The PDK used here is ASAP7 with modified .lib files: the timing, capacitance and power values were changed, while the .lef, .gds and wire RC files are unchanged. All results below are for the modified .lib, and differ from what the original PDK gives.

--- src/rtl/frame_stage_sequencer.sv ---
// rtl/frame_stage_sequencer.sv - sequences enabled producer stages through start/done handshakes, then one reader swap
module frame_stage_sequencer #(
    parameter int N_STAGE        = 2,
    parameter int TIMEOUT_CYCLES = 0,
    parameter int FC_W           = 16,
    localparam int IDX_W         = (N_STAGE > 1) ? $clog2(N_STAGE) : 1
) (
    input  logic               clock,
    input  logic               reset,
    input  logic               run,
    input  logic               single,
    input  logic [N_STAGE-1:0] stage_en,
    input  logic               clear_err,
    output logic [N_STAGE-1:0] start,
    input  logic [N_STAGE-1:0] start_ack,
    input  logic [N_STAGE-1:0] done,
    output logic [N_STAGE-1:0] done_ack,
    output logic               swap,
    input  logic               swap_ack,
    output logic               busy,
    output logic [IDX_W-1:0]   stage_idx,
    output logic [FC_W-1:0]    frame_count,
    output logic [N_STAGE:0]   timeout_err
);
    localparam int TW = (TIMEOUT_CYCLES > 1) ? $clog2(TIMEOUT_CYCLES) : 1;
    localparam logic [TW-1:0] T_LAST = (TIMEOUT_CYCLES > 0) ? TW'(TIMEOUT_CYCLES - 1) : '0;

    typedef enum logic [2:0] {IDLE, START, WAIT_DONE, DONE_REL, SWAP_REQ, SWAP_REL} state_t;

    state_t             state, state_d;
    logic [IDX_W-1:0]   idx_d, first_idx, next_idx;
    logic               next_found, leave;
    logic [N_STAGE-1:0] en_q, en_d, start_d, done_ack_d;
    logic               swap_d;
    logic [FC_W-1:0]    fc_d;
    logic [N_STAGE:0]   err_d;
    logic [TW-1:0]      timer, timer_d;

    // first_idx picks from the live mask (frame start); next_idx walks the latched mask
    always_comb begin
        first_idx  = '0;
        next_idx   = '0;
        next_found = 1'b0;
        for (int i = N_STAGE - 1; i >= 0; i--) begin
            if (stage_en[i]) first_idx = IDX_W'(i);
            if (en_q[i] && (i > int'(stage_idx))) begin
                next_idx   = IDX_W'(i);
                next_found = 1'b1;
            end
        end
    end

    always_comb begin
        state_d    = state;
        idx_d      = stage_idx;
        en_d       = en_q;
        start_d    = start;
        done_ack_d = done_ack;
        swap_d     = swap;
        fc_d       = frame_count;
        err_d      = clear_err ? '0 : timeout_err;
        leave      = 1'b0;
        case (state)
            IDLE: begin
                if ((run || single) && (timeout_err == '0)) begin
                    en_d  = stage_en;
                    leave = 1'b1;
                    if (stage_en == '0) begin
                        idx_d   = '0;
                        state_d = SWAP_REQ;
                    end else begin
                        idx_d   = first_idx;
                        state_d = START;
                    end
                end
            end
            START: begin
                // request only rises against a low ack, so a stale ack is never taken
                if (start[stage_idx] && start_ack[stage_idx]) begin
                    start_d[stage_idx] = 1'b0;
                    state_d            = WAIT_DONE;
                    leave              = 1'b1;
                end else if (!start_ack[stage_idx]) begin
                    start_d[stage_idx] = 1'b1;
                end
            end
            WAIT_DONE: begin
                if (done[stage_idx]) begin
                    done_ack_d[stage_idx] = 1'b1;
                    state_d               = DONE_REL;
                    leave                 = 1'b1;
                end
            end
            DONE_REL: begin
                if (!done[stage_idx]) begin
                    done_ack_d[stage_idx] = 1'b0;
                    leave                 = 1'b1;
                    if (next_found) begin
                        idx_d   = next_idx;
                        state_d = START;
                    end else begin
                        state_d = SWAP_REQ;
                    end
                end
            end
            SWAP_REQ: begin
                if (swap && swap_ack) begin
                    swap_d  = 1'b0;
                    state_d = SWAP_REL;
                    leave   = 1'b1;
                end else begin
                    swap_d = 1'b1;
                end
            end
            SWAP_REL: begin
                if (!swap_ack) begin
                    fc_d    = frame_count + 1'b1;
                    idx_d   = '0;
                    state_d = IDLE;
                    leave   = 1'b1;
                end
            end
            default: state_d = IDLE;
        endcase

        if ((TIMEOUT_CYCLES == 0) || (state == IDLE) || leave) timer_d = '0;
        else                                                    timer_d = timer + 1'b1;

        // abort overrides everything decided above, including a coincident clear_err
        if ((TIMEOUT_CYCLES > 0) && (state != IDLE) && !leave && (timer == T_LAST)) begin
            if ((state == SWAP_REQ) || (state == SWAP_REL)) err_d[N_STAGE]   = 1'b1;
            else                                            err_d[stage_idx] = 1'b1;
            state_d    = IDLE;
            idx_d      = '0;
            start_d    = '0;
            done_ack_d = '0;
            swap_d     = 1'b0;
            timer_d    = '0;
        end
    end

    always_ff @(posedge clock or posedge reset) begin
        if (reset) begin
            state       <= IDLE;
            stage_idx   <= '0;
            en_q        <= '0;
            start       <= '0;
            done_ack    <= '0;
            swap        <= 1'b0;
            busy        <= 1'b0;
            frame_count <= '0;
            timeout_err <= '0;
            timer       <= '0;
        end else begin
            state       <= state_d;
            stage_idx   <= idx_d;
            en_q        <= en_d;
            start       <= start_d;
            done_ack    <= done_ack_d;
            swap        <= swap_d;
            busy        <= (state_d != IDLE);
            frame_count <= fc_d;
            timeout_err <= err_d;
            timer       <= timer_d;
        end
    end
endmodule

--- config.mk ---
export PLATFORM = asap7
export DESIGN_NAME = frame_stage_sequencer
export DESIGN_NICKNAME = d
export VERILOG_FILES = /design/src/rtl/frame_stage_sequencer.sv
export SDC_FILE = /design/constraint.sdc
export NUM_CORES = 1
export LEC_CHECK = 0
export BUFFER_PORTS_ARGS = -buffer_cell BUFx2_ASAP7_75t_R
export CAP_MARGIN = 25
export CORE_ASPECT_RATIO = 0.5
export CORE_MARGIN = 1.5
export CORE_UTILIZATION = 30
export CORNER = TC
export DETAILED_ROUTE_END_ITERATION = 8
export PLACE_DENSITY = 0.61
export SLEW_MARGIN = 20
export SYNTH_ARGS = -nofsm -noshare
export SYNTH_HDL_FRONTEND = slang
export SYNTH_SLANG_ARGS = --single-unit
export TC_NLDM_LIB_FILES = /design/modified/asap7sc7p5t_AO_RVT_TT_nldm_211120.lib /design/modified/asap7sc7p5t_INVBUF_RVT_TT_nldm_220122.lib /design/modified/asap7sc7p5t_OA_RVT_TT_nldm_211120.lib /design/modified/asap7sc7p5t_SIMPLE_RVT_TT_nldm_211120.lib /design/modified/asap7sc7p5t_SEQ_RVT_TT_nldm_220123.lib
--- constraint.sdc ---
# times in ps, capacitances in fF
create_clock -name clock -period 435 [get_ports clock]
set_input_delay 43.5 -clock clock [delete_from_list [all_inputs] [get_ports clock]]
set_output_delay 43.5 -clock clock [all_outputs]
set_load 2 [all_outputs]
--- asap7_excerpts/config.mk ---
# Some lines of asap7/config.mk
# The design's config.mk overrides what is set with ?=.
export DONT_USE_CELLS          = *x1p*_ASAP7* *xp*_ASAP7*
export DONT_USE_CELLS          += SDF* ICG*
export IO_PLACER_H             ?= M4
export IO_PLACER_V             ?= M5
export PLACE_DENSITY ?= 0.60
export MIN_ROUTING_LAYER       ?= M2
export MIN_CLK_ROUTING_LAYER   ?= M4
export MAX_ROUTING_LAYER       ?= M7
--- asap7_excerpts/tech.lef ---
# Some lines of asap7/lef/asap7_tech_1x_201209.lef
LAYER M2
  TYPE ROUTING ;
  DIRECTION HORIZONTAL ;
  WIDTH 0.018 ;
  PITCH 0.045 0.036 ;
END M2
LAYER M3
  TYPE ROUTING ;
  DIRECTION VERTICAL ;
  PITCH 0.036 ;
  WIDTH 0.018 ;
END M3
LAYER M4
  TYPE ROUTING ;
  DIRECTION HORIZONTAL ;
  PITCH 0.048 ;
  WIDTH 0.024 ;
END M4
LAYER M5
  TYPE ROUTING ;
  DIRECTION VERTICAL ;
  PITCH 0.048 ;
  WIDTH 0.024 ;
END M5
LAYER M6
  TYPE ROUTING ;
  DIRECTION HORIZONTAL ;
  PITCH 0.064 ;
  WIDTH 0.032 ;
END M6
LAYER M7
  TYPE ROUTING ;
  DIRECTION VERTICAL ;
  PITCH 0.064 ;
  WIDTH 0.032 ;
  TYPE ROUTING ;
  DIRECTION VERTICAL ;
END M7
# Some lines of asap7/lef/asap7sc7p5t_28_R_1x_220121a.lef
SITE asap7sc7p5t
  CLASS CORE ;
  SIZE 0.054 BY 0.270 ;
END asap7sc7p5t
--- asap7_excerpts/setRC.tcl ---
# Some lines of asap7/setRC.tcl
# kohm/um and fF/um, for estimates until the routed wires are extracted.
set_layer_rc -layer M2 -resistance 4.62311E-02 -capacitance 1.84542E-01
set_layer_rc -layer M3 -resistance 3.63251E-02 -capacitance 1.53955E-01
set_layer_rc -layer M4 -resistance 2.03083E-02 -capacitance 1.89434E-01
set_layer_rc -layer M5 -resistance 1.93005E-02 -capacitance 1.71593E-01
set_layer_rc -layer M6 -resistance 1.18619E-02 -capacitance 1.76146E-01
set_layer_rc -layer M7 -resistance 1.25311E-02 -capacitance 1.47030E-01
set_wire_rc -signal -resistance 3.23151E-02 -capacitance 1.73323E-01
set_wire_rc -clock -resistance 5.13971E-02 -capacitance 1.44549E-01
--- asap7_excerpts/modified/cells.lib ---
/* modified .lib: these are not the original PDK's values */
/* Excerpt of the modified library that the flow read. It holds, for a selection of cell families,
   the type with the most total area after synthesis (run 1). Some cells of the worst setup path
   after synthesis (run 1) are included. Some of that path's arcs have their delay table, with only
   the index points near the path's slews and loads. Of an arc's conditions, only those that set its
   delay on the path are kept. The other tables are samples, cut to their first index points. Units
   and nominal conditions, the same in each file, are given once. Other cells, attributes and tables
   are omitted. */
/* /design/modified/asap7sc7p5t_AO_RVT_TT_nldm_211120.lib (modified) */
library (asap7sc7p5t_AO_RVT_TT_nldm_211120) {
  delay_model : table_lookup;
  capacitive_load_unit (1,ff);
  leakage_power_unit : "1pW";
  time_unit : "1ps";
  voltage_unit : "1V";
  nom_voltage : 0.7;
  lu_table_template (delay_template_7x7_x1) {
    variable_1 : input_net_transition;
    variable_2 : total_output_net_capacitance;
  }
  cell (AO21x1_ASAP7_75t_R) {
    area : 0.08748;
    leakage_power () {
      value : 99.4931;
    }
    pin (Y) {
      direction : output;
      function : "(A1 * A2) + (B)";
      max_capacitance : 46.08;
      timing () {
        related_pin : "A1";
        timing_sense : positive_unate;
        timing_type : combinational;
        cell_rise (delay_template_7x7_x1) {
          index_1 ("5, 10");
          index_2 ("0.72, 1.44");
          values ( \
            "14.8091, 17.7157", \
            "15.7931, 18.6983" \
          );
        }
      }
    }
    pin (A1) {
      direction : input;
      capacitance : 0.561585;
    }
    pin (A2) {
      direction : input;
      capacitance : 0.57572;
    }
    pin (B) {
      direction : input;
      capacitance : 0.576444;
    }
  }
}
/* /design/modified/asap7sc7p5t_INVBUF_RVT_TT_nldm_220122.lib (modified) */
library (asap7sc7p5t_INVBUF_RVT_TT_nldm_211120) {
  lu_table_template (delay_template_7x7_x1) {
    variable_1 : input_net_transition;
    variable_2 : total_output_net_capacitance;
  }
  power_lut_template (power_template_7x7_x1) {
    variable_1 : input_transition_time;
    variable_2 : total_output_net_capacitance;
  }
  cell (BUFx2_ASAP7_75t_R) {
    area : 0.0729;
    leakage_power () {
      value : 181.447;
    }
    pin (Y) {
      direction : output;
      function : "A";
      max_capacitance : 92.16;
    }
    pin (A) {
      direction : input;
      capacitance : 0.528936;
    }
  }
  cell (BUFx6f_ASAP7_75t_R) {
    area : 0.1458;
    pin (Y) {
      direction : output;
      function : "A";
      max_capacitance : 184.32;
      timing () {
        related_pin : "A";
        timing_sense : positive_unate;
        timing_type : combinational;
        cell_fall (delay_template_7x7_x1) {
          index_1 ("10, 20");
          index_2 ("2.88, 5.76, 11.52");
          values ( \
            "15.0329, 16.9458, 20.1481", \
            "18.0713, 19.9571, 23.1597" \
          );
        }
      }
    }
    pin (A) {
      direction : input;
      capacitance : 1.19084;
    }
  }
  cell (INVx1_ASAP7_75t_R) {
    area : 0.04374;
    leakage_power () {
      value : 70.0876;
    }
    pin (Y) {
      direction : output;
      function : "!A";
      max_capacitance : 46.08;
      timing () {
        related_pin : "A";
        timing_sense : negative_unate;
        timing_type : combinational;
        cell_rise (delay_template_7x7_x1) {
          index_1 ("5, 10");
          index_2 ("0.72, 1.44");
          values ( \
            "6.14736, 8.75871", \
            "7.74243, 10.3382" \
          );
        }
      }
      internal_power () {
        related_pin : "A";
        rise_power (power_template_7x7_x1) {
          index_1 ("5, 10");
          index_2 ("0.72, 1.44");
          values ( \
            "0.186011, 0.190878", \
            "0.177843, 0.182434" \
          );
        }
      }
    }
    pin (A) {
      direction : input;
      capacitance : 0.681921;
    }
  }
}
/* /design/modified/asap7sc7p5t_OA_RVT_TT_nldm_211120.lib (modified) */
library (asap7sc7p5t_OA_RVT_TT_nldm_211120) {
  lu_table_template (delay_template_7x7_x1) {
    variable_1 : input_net_transition;
    variable_2 : total_output_net_capacitance;
  }
  cell (OA21x2_ASAP7_75t_R) {
    area : 0.10206;
    leakage_power () {
      value : 263.177;
    }
    pin (Y) {
      direction : output;
      function : "(A1 * B) + (A2 * B)";
      max_capacitance : 92.16;
      timing () {
        related_pin : "A1";
        timing_sense : positive_unate;
        timing_type : combinational;
        cell_rise (delay_template_7x7_x1) {
          index_1 ("5, 10, 20");
          index_2 ("1.44, 2.88");
          values ( \
            "21.0349, 24.7127", \
            "22.5516, 26.2269", \
            "25.8528, 29.4723" \
          );
        }
      }
    }
    pin (A1) {
      direction : input;
      capacitance : 0.52695;
    }
    pin (A2) {
      direction : input;
      capacitance : 0.555646;
    }
    pin (B) {
      direction : input;
      capacitance : 0.544021;
    }
  }
}
/* /design/modified/asap7sc7p5t_SIMPLE_RVT_TT_nldm_211120.lib (modified) */
library (asap7sc7p5t_SIMPLE_RVT_TT_nldm_211120) {
  lu_table_template (delay_template_7x7_x1) {
    variable_1 : input_net_transition;
    variable_2 : total_output_net_capacitance;
  }
  power_lut_template (power_template_7x7_x1) {
    variable_1 : input_transition_time;
    variable_2 : total_output_net_capacitance;
  }
  cell (AND3x1_ASAP7_75t_R) {
    area : 0.08748;
    leakage_power () {
      value : 103.783;
    }
    pin (Y) {
      direction : output;
      function : "(A * B * C)";
      max_capacitance : 46.08;
      timing () {
        related_pin : "A";
        timing_sense : positive_unate;
        timing_type : combinational;
        cell_rise (delay_template_7x7_x1) {
          index_1 ("5, 10, 20");
          index_2 ("0.72, 1.44");
          values ( \
            "19.7129, 23.117", \
            "20.8791, 24.3258", \
            "23.4586, 26.8062" \
          );
        }
      }
    }
    pin (A) {
      direction : input;
      capacitance : 0.507189;
    }
    pin (B) {
      direction : input;
      capacitance : 0.475593;
    }
    pin (C) {
      direction : input;
      capacitance : 0.474969;
    }
  }
  cell (NAND2x1_ASAP7_75t_R) {
    area : 0.08748;
    leakage_power () {
      value : 114.044;
    }
    pin (Y) {
      direction : output;
      function : "(!A) + (!B)";
      max_capacitance : 46.08;
      timing () {
        related_pin : "A";
        timing_sense : negative_unate;
        timing_type : combinational;
        cell_rise (delay_template_7x7_x1) {
          index_1 ("5, 10, 20");
          index_2 ("0.72, 1.44, 2.88");
          values ( \
            "6.01872, 7.73795, 11.0912", \
            "7.01365, 8.78932, 12.1314", \
            "9.13541, 10.8776, 14.2611" \
          );
        }
      }
    }
    pin (A) {
      direction : input;
      capacitance : 1.28724;
    }
    pin (B) {
      direction : input;
      capacitance : 1.28743;
    }
  }
  cell (NOR2x1_ASAP7_75t_R) {
    area : 0.08748;
    leakage_power () {
      value : 82.8834;
    }
    pin (Y) {
      direction : output;
      function : "(!A * !B)";
      max_capacitance : 46.08;
      timing () {
        related_pin : "A";
        timing_sense : negative_unate;
        timing_type : combinational;
        cell_rise (delay_template_7x7_x1) {
          index_1 ("5, 10");
          index_2 ("0.72, 1.44");
          values ( \
            "8.54645, 11.13", \
            "9.93105, 12.535" \
          );
        }
      }
    }
    pin (A) {
      direction : input;
      capacitance : 1.15156;
    }
    pin (B) {
      direction : input;
      capacitance : 1.16976;
    }
  }
  cell (OR2x2_ASAP7_75t_R) {
    area : 0.08748;
    pin (Y) {
      direction : output;
      function : "(A) + (B)";
      max_capacitance : 92.16;
      timing () {
        related_pin : "B";
        timing_sense : positive_unate;
        timing_type : combinational;
        cell_fall (delay_template_7x7_x1) {
          index_1 ("5, 10, 20");
          index_2 ("1.44, 2.88, 5.76");
          values ( \
            "18.1922, 20.9441, 25.4812", \
            "19.279, 22.018, 26.5735", \
            "21.8574, 24.5969, 29.1562" \
          );
        }
      }
    }
    pin (A) {
      direction : input;
      capacitance : 0.547254;
    }
    pin (B) {
      direction : input;
      capacitance : 0.562425;
    }
  }
  cell (OR4x1_ASAP7_75t_R) {
    area : 0.10206;
    leakage_power () {
      value : 111.034;
    }
    pin (Y) {
      direction : output;
      function : "(A) + (B) + (C) + (D)";
      max_capacitance : 46.08;
      timing () {
        related_pin : "C";
        timing_sense : positive_unate;
        timing_type : combinational;
        cell_fall (delay_template_7x7_x1) {
          index_1 ("20, 40");
          index_2 ("0.72, 1.44");
          values ( \
            "31.235, 34.5037", \
            "34.3216, 37.5798" \
          );
        }
      }
      timing () {
        related_pin : "D";
        timing_sense : positive_unate;
        timing_type : combinational;
        cell_fall (delay_template_7x7_x1) {
          index_1 ("5, 10");
          index_2 ("2.88, 5.76, 11.52");
          values ( \
            "37.875, 46.7138, 62.4874", \
            "38.6726, 47.5144, 63.2792" \
          );
        }
      }
    }
    pin (A) {
      direction : input;
      capacitance : 0.643869;
    }
    pin (B) {
      direction : input;
      capacitance : 0.596003;
    }
    pin (C) {
      direction : input;
      capacitance : 0.591599;
    }
    pin (D) {
      direction : input;
      capacitance : 0.612611;
    }
  }
  cell (OR5x1_ASAP7_75t_R) {
    area : 0.11664;
    pin (Y) {
      direction : output;
      function : "(A) + (B) + (C) + (D) + (E)";
      max_capacitance : 46.08;
      timing () {
        related_pin : "E";
        timing_sense : positive_unate;
        timing_type : combinational;
        cell_fall (delay_template_7x7_x1) {
          index_1 ("10, 20");
          index_2 ("0.72, 1.44");
          values ( \
            "37.2241, 40.8408", \
            "38.7318, 42.3527" \
          );
        }
      }
    }
    pin (A) {
      direction : input;
      capacitance : 0.557994;
    }
    pin (B) {
      direction : input;
      capacitance : 0.50724;
    }
    pin (C) {
      direction : input;
      capacitance : 0.505446;
    }
    pin (D) {
      direction : input;
      capacitance : 0.506127;
    }
    pin (E) {
      direction : input;
      capacitance : 0.54642;
    }
  }
  cell (TIEHIx1_ASAP7_75t_R) {
    area : 0.04374;
    leakage_power () {
      value : 1.34155;
    }
    pin (H) {
      direction : output;
      function : "1";
    }
  }
  cell (XNOR2x1_ASAP7_75t_R) {
    area : 0.17496;
    pin (Y) {
      direction : output;
      function : "(A * B) + (!A * !B)";
      max_capacitance : 46.08;
      timing () {
        related_pin : "B";
        timing_sense : negative_unate;
        timing_type : combinational;
        when : "!A";
        cell_rise (delay_template_7x7_x1) {
          index_1 ("10, 20");
          index_2 ("0.72, 1.44");
          values ( \
            "9.31727, 11.6869", \
            "11.3183, 13.8499" \
          );
        }
      }
    }
    pin (A) {
      direction : input;
      capacitance : 1.30682;
    }
    pin (B) {
      direction : input;
      capacitance : 1.30406;
    }
  }
  cell (XNOR2x2_ASAP7_75t_R) {
    area : 0.16038;
    leakage_power () {
      value : 276.748;
    }
    pin (Y) {
      direction : output;
      function : "(A * B) + (!A * !B)";
      max_capacitance : 92.16;
      internal_power () {
        related_pin : "B";
        when : "!A";
        rise_power (power_template_7x7_x1) {
          index_1 ("5, 10, 20");
          index_2 ("1.44, 2.88, 5.76");
          values ( \
            "0.68067, 0.691565, 0.702271", \
            "0.675167, 0.685611, 0.695924", \
            "0.667064, 0.677507, 0.688407" \
          );
        }
      }
    }
    pin (A) {
      direction : input;
      capacitance : 0.836483;
    }
    pin (B) {
      direction : input;
      capacitance : 0.808699;
    }
  }
}
/* /design/modified/asap7sc7p5t_SEQ_RVT_TT_nldm_220123.lib (modified) */
library (asap7sc7p5t_SEQ_RVT_TT_nldm_220123) {
  lu_table_template (delay_template_7x7) {
    variable_1 : input_net_transition;
    variable_2 : total_output_net_capacitance;
  }
  power_lut_template (passive_power_template_7x1) {
    variable_1 : input_transition_time;
  }
  cell (DFFASRHQNx1_ASAP7_75t_R) {
    area : 0.37908;
    leakage_power () {
      value : 395.32;
    }
    pin (QN) {
      direction : output;
      function : "IQN";
      max_capacitance : 46.08;
      timing () {
        related_pin : "CLK";
        timing_sense : non_unate;
        timing_type : rising_edge;
        cell_rise (delay_template_7x7) {
          index_1 ("5, 10");
          index_2 ("0.72, 1.44, 2.88");
          values ( \
            "31.7973, 35.013, 40.301", \
            "32.8666, 36.0813, 41.3728" \
          );
        }
      }
    }
    pin (CLK) {
      direction : input;
      capacitance : 0.444383;
      internal_power () {
        when : "(!D * !RESETN * !SETN * !QN)";
        rise_power (passive_power_template_7x1) {
          index_1 ("5, 10, 20");
          values ( \
            "0.232302, 0.229774, 0.225528" \
          );
        }
      }
    }
    pin (D) {
      direction : input;
      capacitance : 0.539212;
    }
    pin (RESETN) {
      direction : input;
      capacitance : 0.710198;
    }
    pin (SETN) {
      direction : input;
      capacitance : 1.03627;
    }
    ff (IQN,IQNN) {
      clear : "!SETN";
      clocked_on : "CLK";
      next_state : "!D";
      preset : "!RESETN";
    }
  }
}
Results with the modified .lib:
# After elaboration in Yosys (flattened, before gate mapping)
# Index checks and enable logic that the tools add are counted.
# op_classes
order_cmp	3
addsub	1
reduce_logical	15
bitwise_logic	6
mux	32
eq_ne	11
# op_table
operator	count
two-way mux 3 bit	8
case mux 3 bit (6 select lines)	1
adder 16 x 1 -> 16 bit (second input constant)	1
two-way mux 1 bit	16
inequality test 2 bit (second input constant)	5
two-way mux 2 bit	4
equality test 3 x 2 -> 1 bit (second input constant)	2
equality test 3 bit (second input constant)	2
AND reduction 2 bit	3
nonzero test 3 bit	2
AND reduction 5 bit	1
bitwise AND 2 bit	2
logical AND 1 bit	4
bitwise OR 2 bit	2
case mux 2 bit (2 select lines)	1
equality test 3 x 1 -> 1 bit (second input constant)	1
zero test 3 bit	1
case mux 1 bit (3 select lines)	1
AND reduction 3 bit	1
zero test 2 bit	1
< comparator 1 x 2 -> 1 bit (second input constant)	1
inequality test 2 x 1 -> 1 bit (second input constant)	1
NOT 2 bit	1
nonzero test 2 bit	1
other kinds (5)	5
# word_totals
elab_cells	76
out_inout_bits	26
ff_bits	28
inputBits	12

# Longest topological paths before layout
# Gate-level depths: netlist (run 1).
# depth
word_depth	8
ltp_mapped	7
ltp_nobuf	5

# Worst setup path after synthesis (run 1)
# Ideal clock, no wire load.
# synth_timing
path_type	input to register
from	input swap_ack
to	register frame_count[11]
setup_time_ps	13.6
path_stages	6
n_path_buf	1
arrival_ps	204.3
t_required_ps	421.4
slack_ps	217.1
cell_sequence	OR2x2 -> OR4x1 -> OR4x1 -> BUFx6f -> OR5x1 -> XNOR2x1
# synth_via
elab_chain_len	2
# synth_rtl
element	line_no	source
from (decl)	19	input logic swap_ack,
NOT 1 bit (no source line)	-	
AND reduction 2 bit (no source line)	-	
to (signal assigned)	151	frame_count <= '0;
to (signal assigned)	162	frame_count <= fc_d;
to (decl)	22	output logic [FC_W-1:0] frame_count,
# No other way between the ends.
# A chain may end at the register's enable or synchronous reset.

# Final worst setup path (run 1)
# layout_timing
from	register state[0]
to	register frame_count[13]
# layout_via
elab_chain_len	2
# layout_rtl
element	line_no	source
from (decl)	30	state_t state, state_d;
from (signal assigned)	155	state <= state_d;
equality test 3 bit	63	case (state)
AND reduction 2 bit (no source line)	-	
# No other way between the ends.

# Use of the excerpt's cells after synthesis (run 1)
# synth_cell_usage
cell	count	area_um2
DFFASRHQNx1	27	10.235
XNOR2x2	10	1.604
INVx1	28	1.225
OA21x2	9	0.919
OR4x1	9	0.919
NOR2x1	10	0.875
XNOR2x1	4	0.700
AO21x1	6	0.525
BUFx2	7	0.510
AND3x1	5	0.437
OR5x1	3	0.350
BUFx6f	2	0.292
OR2x2	3	0.262
NAND2x1	2	0.175
TIEHIx1	1	0.044
types not in the excerpt (11)	33	3.295
total	159	22.366

# Cell delays on the worst setup path before layout (run 1)
# Ideal clock, no wire load.
# synth_path_start
path_type	input to register
port_arrival_ps	43.5
# synth_arcs
cell	pins	edge_in_out	in_slew_ps	fanout	load_fF	arc_delay_ps	out_arrival_ps
OR2x2	B->Y	fall->fall	0.0	3	1.66	17.5	61.0
OR4x1	D->Y	fall->fall	9.6	5	3.43	40.3	101.3
OR4x1	C->Y	fall->fall	25.8	1	1.19	34.3	135.6
BUFx6f	A->Y	fall->fall	14.0	9	6.49	18.6	154.1
OR5x1	E->Y	fall->fall	10.3	1	1.30	40.2	194.3
XNOR2x1	B->Y	fall->rise	16.5	1	0.54	10.0	204.3
# synth_path_end
arrival_ps	204.3
t_required_ps	421.4
slack_ps	217.1

Results with the modified .lib:
==> out/metrics.yaml, run 1 <==
clock_tree:
  cts-htree-levels: 1
  numCtsBuffers: 3
  cts_setup_buffers: 0
  cts_tree: "built"
  clkTransAtPathRegs_ps: 24
  clock_sinks: 27
  cts_resized: 0
  cts_max_path_buffers: 2
  postCtsHoldBufs: 0
  ctsRootBufferMaster: "BUFx4"
  clk_latency_ps: 47
finish:
  drive_gt1_share_pct: 32.1
  design_area_um2: 26.9
  antennaDiodeCount: 0
  fill_cells: 394
  area_growth_pct: 20.2
  nNetsFinal: 228
  final_util_pct: 37.3
critical_path:
  worstPathMaxFanout: 12
  arrival_ps: 291
  required_ps: 472
  crit_path_end_kind: "flip-flop"
  cp-start-kind: "flip-flop"
  crit_type: "flip-flop to flip-flop"
power:
  swShare_pct: 38.5
  p_leak_nw: 21.2
  combPwrFrac_pct: 50.9
  p_switching_mw: 0.125
  p_per_area_nw_per_um2: 12100
  p_int_mw: 0.200
  pwr-share-clk_pct: 12.8
  seqPwrFrac_pct: 36.3
  ir_worst_vdd_mv: 3.01
synth:
  ys.flop_type: "DFFASRHQNx1"
  synth_seq_cells: 27
  synth_top_area_share_pct: 45.8
  synth.most_common_cell: "INVx1"
  syn_area_um2: 22.4
  yosys.cell_types.count: 26
  synth.area.top_cells: "DFFASRHQNx1 (46%), XNOR2x2 (7.2%), INVx1 (5.5%)"
  ys_seq_area_share_pct: 45.8
  synth_cells: 159
  synth_comb_area_leader: "simple AND/OR/NAND/NOR gates"
  synth_simple_gate_area_share_pct: 20.8
  synth_xor_area_share_pct: 10.3
  synth_compound_area_share_pct: 13.0
  postSynthAreaPerCell_um2: 0.141
  yosysWarnings: 1
  synth_fa_ha_area_share_pct: 0
  synth_top_area_cell: "DFFASRHQNx1"
  synth_top_cells_by_count: "INVx1 (28), DFFASRHQNx1 (27), NOR2x1 (10), OR3x1 (10), XNOR2x2 (10)"
  synthArstFlopShare_pct: 100
drt:
  wl_m3_um: 199
  wl_m2_um: 148
  top_layer: "M5"
  drt_pass1_iterations: 3
  route.detailed.drc: 0
  antenna_left: 0
  via_count: 1540
  finalWirelength_um: 403
  drt-initial-drc-count: 18
  routedWlPerCell_um: 1.56
  wl_m4_um: 31
  drt-vias-per-instance: 5.95
global_routing:
  grt_overflow: 0
  grt_util_all_layers_pct: 3.59
  grt_pass1_vias: 1504
  grt_max_degree: 28
  grt_pass1_wl_um: 645
floorplanning:
  die_h_um: 9.11
  placementRows: 22
  core_area_um2: 72.2
  start_util_pct: 31.0
  io_pins: 38
  die_w_um: 15.2
  die_area_um2: 138
timing:
  finalCritPeriodShare_pct: 58.6
  finClkSkew_ps: 2.92
  hold_viol: 0
  max_freq_mhz: 3930
  setup_viol: 0
  worst_pin_slew_ps: 192
  drv_slew: 0
  layout_setup_ws_ps: 180
  setup_tns_ps: 0
  slew_headroom_pct: 40.1
  period_needed_ps: 255
  rsz0062_at_grt: "false"
hold_path:
  hp-class: "input port to flip-flop"
place:
  place.gp.congestion: 0.474
  post-dp-hpwl_um: 321
  numPortBuffers: 33
  placed_area_um2: 26.5
  dp_slack_ps: 182
flow_run:
  drv_cap: 0
status:
  status: "completed"
[layer usage]
layer  vias to the layer above  global-route usage [%]
M1                         603                       -
M2                         831                    7.00
M3                          79                    7.76
M4                          27                    1.43
M5                           0                    1.26
M6                           0                       0
M7                           -                       0
[cell type report]
type / instances / area [µm²] / share of cell area, %
flip-flops and latches: 27 / 10.2 / 38.1
inverters: 30 / 1.39 / 5.15
tie cells: 30 / 1.31 / 4.88
clock inverters: 1 / 0.102 / 0.380
clock buffers: 3 / 0.306 / 1.14
repair buffers: 33 / 2.41 / 8.95
well taps: 44 / 1.28 / 4.77
multi-input cells: 91 / 9.86 / 36.7
[critical path, cell delays in order (launching register included)]
cell and delay (ps):
DFFASRHQNx1 60, OR2x2 28, OR4x1 42, OR4x1 56, OR3x1 33, XNOR2x2 24
[layout by cell type (no fill, tap or decap), drive strengths merged, types with 5 or more instances in the layout]
cell        n
DFFASRHQN  27
AND3        5
TIEHI      27
OA21        9
INV        31
BUF        36
AO21        6
NOR2       10
XNOR2      14
OR4         9
OR3        10
[power groups by stage]
| stage | clock network, mW | registers (mW) | logic (mW) |
|---|---|---|---|
| 6_report | 0.0416 | 0.118 | 0.165 |
| 3_5_place_dp | 0 | 0.120 | 0.166 |
| 3_3_place_gp | 0 | 0.120 | 0.165 |
| 5_1_grt | 0.0445 | 0.120 | 0.174 |
| 2_1_floorplan | 0 | 0.106 | 0.151 |
| 4_1_cts | 0.0426 | 0.118 | 0.167 |
[flip-flops by register name, indices dropped and copies added (netlist names)]
register / flops
done_ack: 2
start: 2
frame_count: 16
busy: 1
stage_idx: 1
state: 3
en_q: 1
swap: 1
[through the flow]
step	hold WS, ps	instances	total power [mW]
2_1_floorplan	36.4	187	0.257
3_3_place_gp	37.8	255	0.285
3_5_place_dp	38.5	255	0.286
4_1_cts	29.1	259	0.328
5_1_grt	29.1	259	0.338
6_report	30.0	259	0.325
[kinds of logic (layout without fill, tap and decap cells)]
logic type,count (synthesis),after routing
other,2,30
AND/OR/NAND/NOR,50,50
XOR/XNOR,14,14
AO/OA/AOI/OAI,27,27
flip-flops,27,27
buffers and inverters,39,67
[path summary, 6_finish.rpt]
check | endpoint | cells past startpoint | start | slack [ps]
min in group asynchronous | frame_count[3]$_DFFE_PP0P_ | 2 | reset | 53
worst max-delay path | frame_count[13]$_DFFE_PP0P_ | 5 | state[0]$_DFF_PP0_ | 180
worst min-delay path | start[1]$_DFFE_PP0P_ | 3 | start_ack[1] | 30
worst max register to register | frame_count[13]$_DFFE_PP0P_ | 5 | state[0]$_DFF_PP0_ | 180
worst min register to register | swap$_DFFE_PP0P_ | 1 | swap$_DFFE_PP0P_ | 37
max in group asynchronous | en_q[1]$_DFFE_PP0P_ | 2 | reset | 353
Note: power is estimated with default switching activity, not from simulation.
==> run 2: changes to the inputs <==
Clock period 435 ps to 235 ps, I/O delays scaled along.
Results with the modified .lib:
==> out/metrics.yaml, run 2 (synthesis results as in run 1) <==
status:
  status: "completed"  # unchanged
hold_path:
  hp-class: "input port to asynchronous set/reset pin"  # was input port to flip-flop
place:
  numPortBuffers: 33  # unchanged
  post-dp-hpwl_um: 336  # was 321 µm
  place.gp.congestion: 0.474  # about the same
critical_path:
  crit_type: "flip-flop to flip-flop"  # unchanged
  r2r_start: "state[0]$_DFF_PP0_"  # unchanged
  crit_path_end_kind: "flip-flop"  # unchanged
  arrival_ps: 252  # was 291 ps
  ff2ff_path_depth: 5  # unchanged
  cp-start-kind: "flip-flop"  # unchanged
  reg2reg_slack_ps: 19  # was 180 ps
  required_ps: 271  # was 472 ps
  worstPathMaxFanout: 9  # was 12
  r2r-end: "frame_count[15]$_DFFE_PP0P_"  # was frame_count[13]$_DFFE_PP0P_
timing:
  period_needed_ps: 216  # was 255 ps
  setup_tns_ps: 0  # unchanged
  max_freq_mhz: 4630  # was 3930 MHz
  rsz0062_at_grt: "false"  # unchanged
  finalCritPeriodShare_pct: 91.9  # was 58.6%
  drv_slew: 0  # unchanged
  setup_viol: 0  # unchanged
  hold_viol: 0  # unchanged
  slew_headroom_pct: 69.8  # was 40.1%
  finClkSkew_ps: 2.53  # was 2.92 ps
  worst_pin_slew_ps: 96.8  # was 192 ps
finish:
  final-seq-area_um2: 10.2  # unchanged
  final_common_cell: "BUFx2"  # unchanged
  top_regs: "frame_count: 16 flops, state: 3 flops"  # unchanged
  largest_reg_flops: 16  # unchanged
  nNetsFinal: 235  # was 228
  drive_gt1_share_pct: 34.2  # was 32.1%
  layout_common_cells: "BUFx2 (33), INVx1 (28), DFFASRHQNx1 (27), TIEHIx1 (27)"  # unchanged
  fill_cells: 383  # was 394
  area_growth_pct: 22.9  # was 20.2%
  multi_input_area_um2: 9.86  # unchanged
  top_register: "frame_count"  # unchanged
  antennaDiodeCount: 0  # unchanged
  final_util_pct: 38.1  # was 37.3%
floorplanning:
  die_h_um: 9.11  # unchanged
  die_area_um2: 138  # unchanged
  core_area_um2: 72.2  # unchanged
  start_util_pct: 31.0  # unchanged
  die_w_um: 15.2  # unchanged
  placementRows: 22  # unchanged
  io_pins: 38  # unchanged
clock_tree:
  cts_max_path_buffers: 2  # unchanged
  cts_setup_buffers: 0  # unchanged
  numCtsBuffers: 3  # unchanged
  clk_latency_ps: 47  # about the same
  postCtsHoldBufs: 0  # unchanged
  cts_resized: 0  # unchanged
  cts_tree: "built"  # unchanged
  cts-htree-levels: 1  # unchanged
  clkTransAtPathRegs_ps: 26  # was 24 ps
  ctsRootBufferMaster: "BUFx4"  # unchanged
  clock_sinks: 27  # unchanged
global_routing:
  grt_pass1_wl_um: 687  # was 645 µm
  grt_pass1_vias: 1559  # was 1504
  grt_overflow: 0  # unchanged
  grt_max_degree: 18  # was 28
  grt_util_all_layers_pct: 3.81  # was 3.59%
drt:
  antenna_left: 0  # unchanged
  wl_m3_um: 211  # was 199 µm
  route.detailed.drc: 0  # unchanged
  drt-vias-per-instance: 6.00  # was 5.95
  routedWlPerCell_um: 1.58  # was 1.56 µm
  wl_m2_um: 151  # was 148 µm
  via_count: 1596  # was 1540
  finalWirelength_um: 419  # was 403 µm
  drt_pass1_iterations: 3  # unchanged
  wl_m4_um: 28  # was 31 µm
  drt-initial-drc-count: 30  # was 18
  top_layer: "M5"  # unchanged
power:
  p_total_mw: 0.622  # was 0.325 mW
  p_per_area_nw_per_um2: 22600  # was 12100 nW/µm²
  ir_worst_vdd_mv: 6.46  # was 3.01 mV
  p_leak_nw: 22.4  # was 21.2 nW
flow_run:
  drv_cap: 0  # unchanged
[run 2: cell count changes in the layout (fill, tap and decap cells not counted)]
cell / change
BUFx3: +7
[run 2: worst max path at each step]
stage                                             end  depth (start not counted)  slack, ps               start
after floorplan           frame_count[11]$_DFFE_PP0P_                          7         19  state[1]$_DFF_PP0_
after global placement    frame_count[15]$_DFFE_PP0P_                          6         18            swap_ack
after detailed placement  frame_count[15]$_DFFE_PP0P_                          6         17            swap_ack
after CTS                 frame_count[15]$_DFFE_PP0P_                          5         19  state[0]$_DFF_PP0_
after global routing      frame_count[13]$_DFFE_PP0P_                          5         11  state[0]$_DFF_PP0_
final                     frame_count[15]$_DFFE_PP0P_                          5         19  state[0]$_DFF_PP0_
[run 2: final cells by class]
type	instances	area share (%)
repair buffers	40	11.0
multi-input cells	91	35.8
tie cells	30	4.77
clock buffers	3	1.11
flip-flops and latches	27	37.2
well taps	44	4.67
clock inverters	1	0.371
inverters	30	5.04
[run 2: metrics by stage]
step | std cells | instance area [µm²] | hold WS (ps) | worst slack, ps
6_report | 266 | 27.5 | 5.57 | 19.1
5_1_grt | 266 | 27.5 | 7.81 | 10.9
4_1_cts | 266 | 27.5 | 6.98 | 18.8
3_5_place_dp | 262 | 27.1 | 38.2 | 16.9
3_3_place_gp | 262 | 27.1 | 37.7 | 18.4
2_1_floorplan | 187 | 23.6 | 36.4 | 19.5
[run 2: report_power, final]
group          leakage (nW)  switching (mW)  internal [mW]
combinational          15.1           0.150          0.193
clock                 0.652          0.0444         0.0334
sequential             6.70          0.0414          0.160
[run 2: metal layers]
metal,global-route usage (%),vias to the layer above
M7,0,-
M6,0,0
M5,1.45,0
M4,1.31,27
M3,8.11,68
M2,7.66,887
M1,-,614
[run 2: worst max-delay path, stage by stage (launching register included)]
cell	delay, ps
DFFASRHQNx1	39
OR2x2	22
OR4x1	34
OR4x1	53
OR5x1	46
XNOR2x1	10
==> run 3: changes to the inputs <==
Settings changed: CTS_BUF_LIST set to BUFx16f_ASAP7_75t_R, RECOVER_POWER set to 50.
Results with the modified .lib:
==> out/metrics.yaml, run 3 (synthesis results as in run 1) <==
clock_tree:
  numCtsBuffers: 3  # unchanged
  cts-htree-levels: 1  # unchanged
  postCtsHoldBufs: 0  # unchanged
  clock_sinks: 27  # unchanged
  clkTransAtPathRegs_ps: 12  # was 26 ps
  cts_setup_buffers: 0  # unchanged
  cts_resized: 0  # unchanged
  clk_latency_ps: 33  # was 47 ps
  cts_max_path_buffers: 2  # unchanged
  cts_tree: "built"  # unchanged
  ctsRootBufferMaster: "BUFx16f"  # was BUFx4
place:
  post-dp-hpwl_um: 336  # unchanged
  placed_area_um2: 27.1  # unchanged
  place.gp.congestion: 0.474  # unchanged
  numPortBuffers: 33  # unchanged
  dp_slack_ps: 16.9  # unchanged
finish:
  final_util_pct: 39.0  # was 38.1%
  largest_reg_flops: 16  # unchanged
  fill_cells: 384  # was 383
  top_regs: "frame_count: 16 flops, state: 3 flops"  # unchanged
  design_area_um2: 28.1  # was 27.5 µm²
  antennaDiodeCount: 0  # unchanged
  area_growth_pct: 25.7  # was 22.9%
  final_common_cell: "BUFx2"  # unchanged
  nNetsFinal: 235  # unchanged
  top_register: "frame_count"  # unchanged
  layout_common_cells: "BUFx2 (35), INVx1 (28), DFFASRHQNx1 (27), TIEHIx1 (27)"  # was BUFx2 (33), INVx1 (28), DFFASRHQNx1 (27), TIEHIx1 (27)
  drive_gt1_share_pct: 34.2  # unchanged
flow_run:
  drv_cap: 0  # unchanged
drt:
  route.detailed.drc: 0  # unchanged
  drt-initial-drc-count: 20  # was 30
  drt-vias-per-instance: 6.02  # was 6.00
  routedWlPerCell_um: 1.59  # was 1.58 µm
  via_count: 1602  # was 1596
  drt_pass1_iterations: 3  # unchanged
  antenna_left: 0  # unchanged
  finalWirelength_um: 424  # was 419 µm
timing:
  setup_tns_ps: 0  # unchanged
  rsz0062_at_grt: "false"  # unchanged
  layout_setup_ws_ps: 20.3  # was 19.1 ps
  drv_slew: 0  # unchanged
  finalCritPeriodShare_pct: 91.4  # was 91.9%
  whs_ps: 21.9  # was 5.57 ps
  hold_viol: 0  # unchanged
  setup_viol: 0  # unchanged
  max_freq_mhz: 4660  # was 4630 MHz
  slew_headroom_pct: 69.8  # about the same
  period_needed_ps: 215  # was 216 ps
  worst_pin_slew_ps: 96.6  # was 96.8 ps
  finClkSkew_ps: 2.24  # was 2.53 ps
critical_path:
  required_ps: 254  # was 271 ps
  cp.depth: 5  # unchanged
  crit_type: "flip-flop to flip-flop"  # unchanged
  crit_path_end_kind: "flip-flop"  # unchanged
  critical_path.top_delay_family: "simple AND/OR/NAND/NOR gates"  # unchanged
  path_common_cell: "OR4x1"  # unchanged
  cpMaxStageDelayCell: "OR4x1"  # unchanged
  worstPathMaxFanout: 9  # unchanged
  r2r-end: "frame_count[15]$_DFFE_PP0P_"  # unchanged
  crit_buf_inv: 0  # unchanged
  r2r_start: "state[0]$_DFF_PP0_"  # unchanged
  worstPathCellList: "OR2x2 > OR4x1 > OR4x1 > OR5x1 > XNOR2x1"  # unchanged
  slowest_delay_ps: 53  # about the same
  cp-start-kind: "flip-flop"  # unchanged
  arrival_ps: 234  # was 252 ps
  ff2ff_path_depth: 5  # unchanged
  reg2reg_slack_ps: 20  # was 19 ps
  crit_path_end: "frame_count[15]$_DFFE_PP0P_"  # unchanged
  crit_start: "state[0]$_DFF_PP0_"  # unchanged
global_routing:
  busiest_layer: "M3"  # unchanged
  grt.m4_usage_pct: 1.48  # was 1.31%
  m3_usage_pct: 8.06  # was 8.11%
  grt_util_all_layers_pct: 3.86  # was 3.81%
  globalRoutem2Util_pct: 7.61  # was 7.66%
  grt_max_degree: 18  # unchanged
  grt_overflow: 0  # unchanged
  grt_pass1_wl_um: 687  # unchanged
  grt_pass1_vias: 1560  # was 1559
floorplanning:
  io_pins: 38  # unchanged
  die_w_um: 15.2  # unchanged
  start_util_pct: 31.0  # unchanged
  die_area_um2: 138  # unchanged
  die_h_um: 9.11  # unchanged
  placementRows: 22  # unchanged
  core_area_um2: 72.2  # unchanged
power:
  p_leak_nw: 23.9  # was 22.4 nW
  p_per_area_nw_per_um2: 25400  # was 22600 nW/µm²
  ir_worst_vdd_mv: 5.82  # was 6.46 mV
status:
  status: "completed"  # unchanged
hold_path:
  hp-class: "input port to asynchronous set/reset pin"  # unchanged
## run 3: worst min path at each step
stage               cells after the start        startpoint  slack [ps]                          to
floorplan                               1  swap$_DFFE_PP0P_          36            swap$_DFFE_PP0P_
global placement                        1  swap$_DFFE_PP0P_          38            swap$_DFFE_PP0P_
detailed placement                      1  swap$_DFFE_PP0P_          38            swap$_DFFE_PP0P_
finish                                  2             reset          22            swap$_DFFE_PP0P_
CTS                                     2             reset          25  frame_count[0]$_DFFE_PP0P_
global route                            2             reset          26            swap$_DFFE_PP0P_
## run 3: through the flow
| step | std cells | total power, mW |
|---|---|---|
| floorplan | 187 | 0.475 |
| global placement | 262 | 0.548 |
| detailed placement | 262 | 0.551 |
| CTS | 266 | 0.720 |
| global route | 266 | 0.739 |
| finish | 266 | 0.714 |
## run 3: metal layers
| layer | routed length [µm] | vias up |
|---|---|---|
| M5 | 29 | 0 |
| M1 | - | 614 |
| M2 | 151 | 886 |
| M7 | 0 | - |
| M4 | 29 | 30 |
| M3 | 214 | 72 |
| M6 | 0 | 0 |
## run 3: power by group
group	total [mW]	internal, mW	switching [mW]
combinational	0.342	0.192	0.151
clock	0.168	0.115	0.0532
sequential	0.203	0.161	0.0413
## run 3: area by class of cell
| type | count | area [µm²] | share of cell area, % |
|---|---|---|---|
| sequential | 27 | 10.2 | 36.4 |
| clock buffer | 3 | 0.962 | 3.42 |
| tie | 30 | 1.31 | 4.67 |
| timing repair buffer | 40 | 2.99 | 10.6 |
| multi-input combinational | 91 | 9.86 | 35.0 |
| tap | 44 | 1.28 | 4.56 |
| inverter | 30 | 1.39 | 4.92 |
| clock inverter | 1 | 0.102 | 0.363 |
## run 3: worst register-to-register path: stages (launching register included)
cell and delay (ps):
DFFASRHQNx1 36, OR2x2 22, OR4x1 34, OR4x1 53
OR5x1 47, XNOR2x1 10
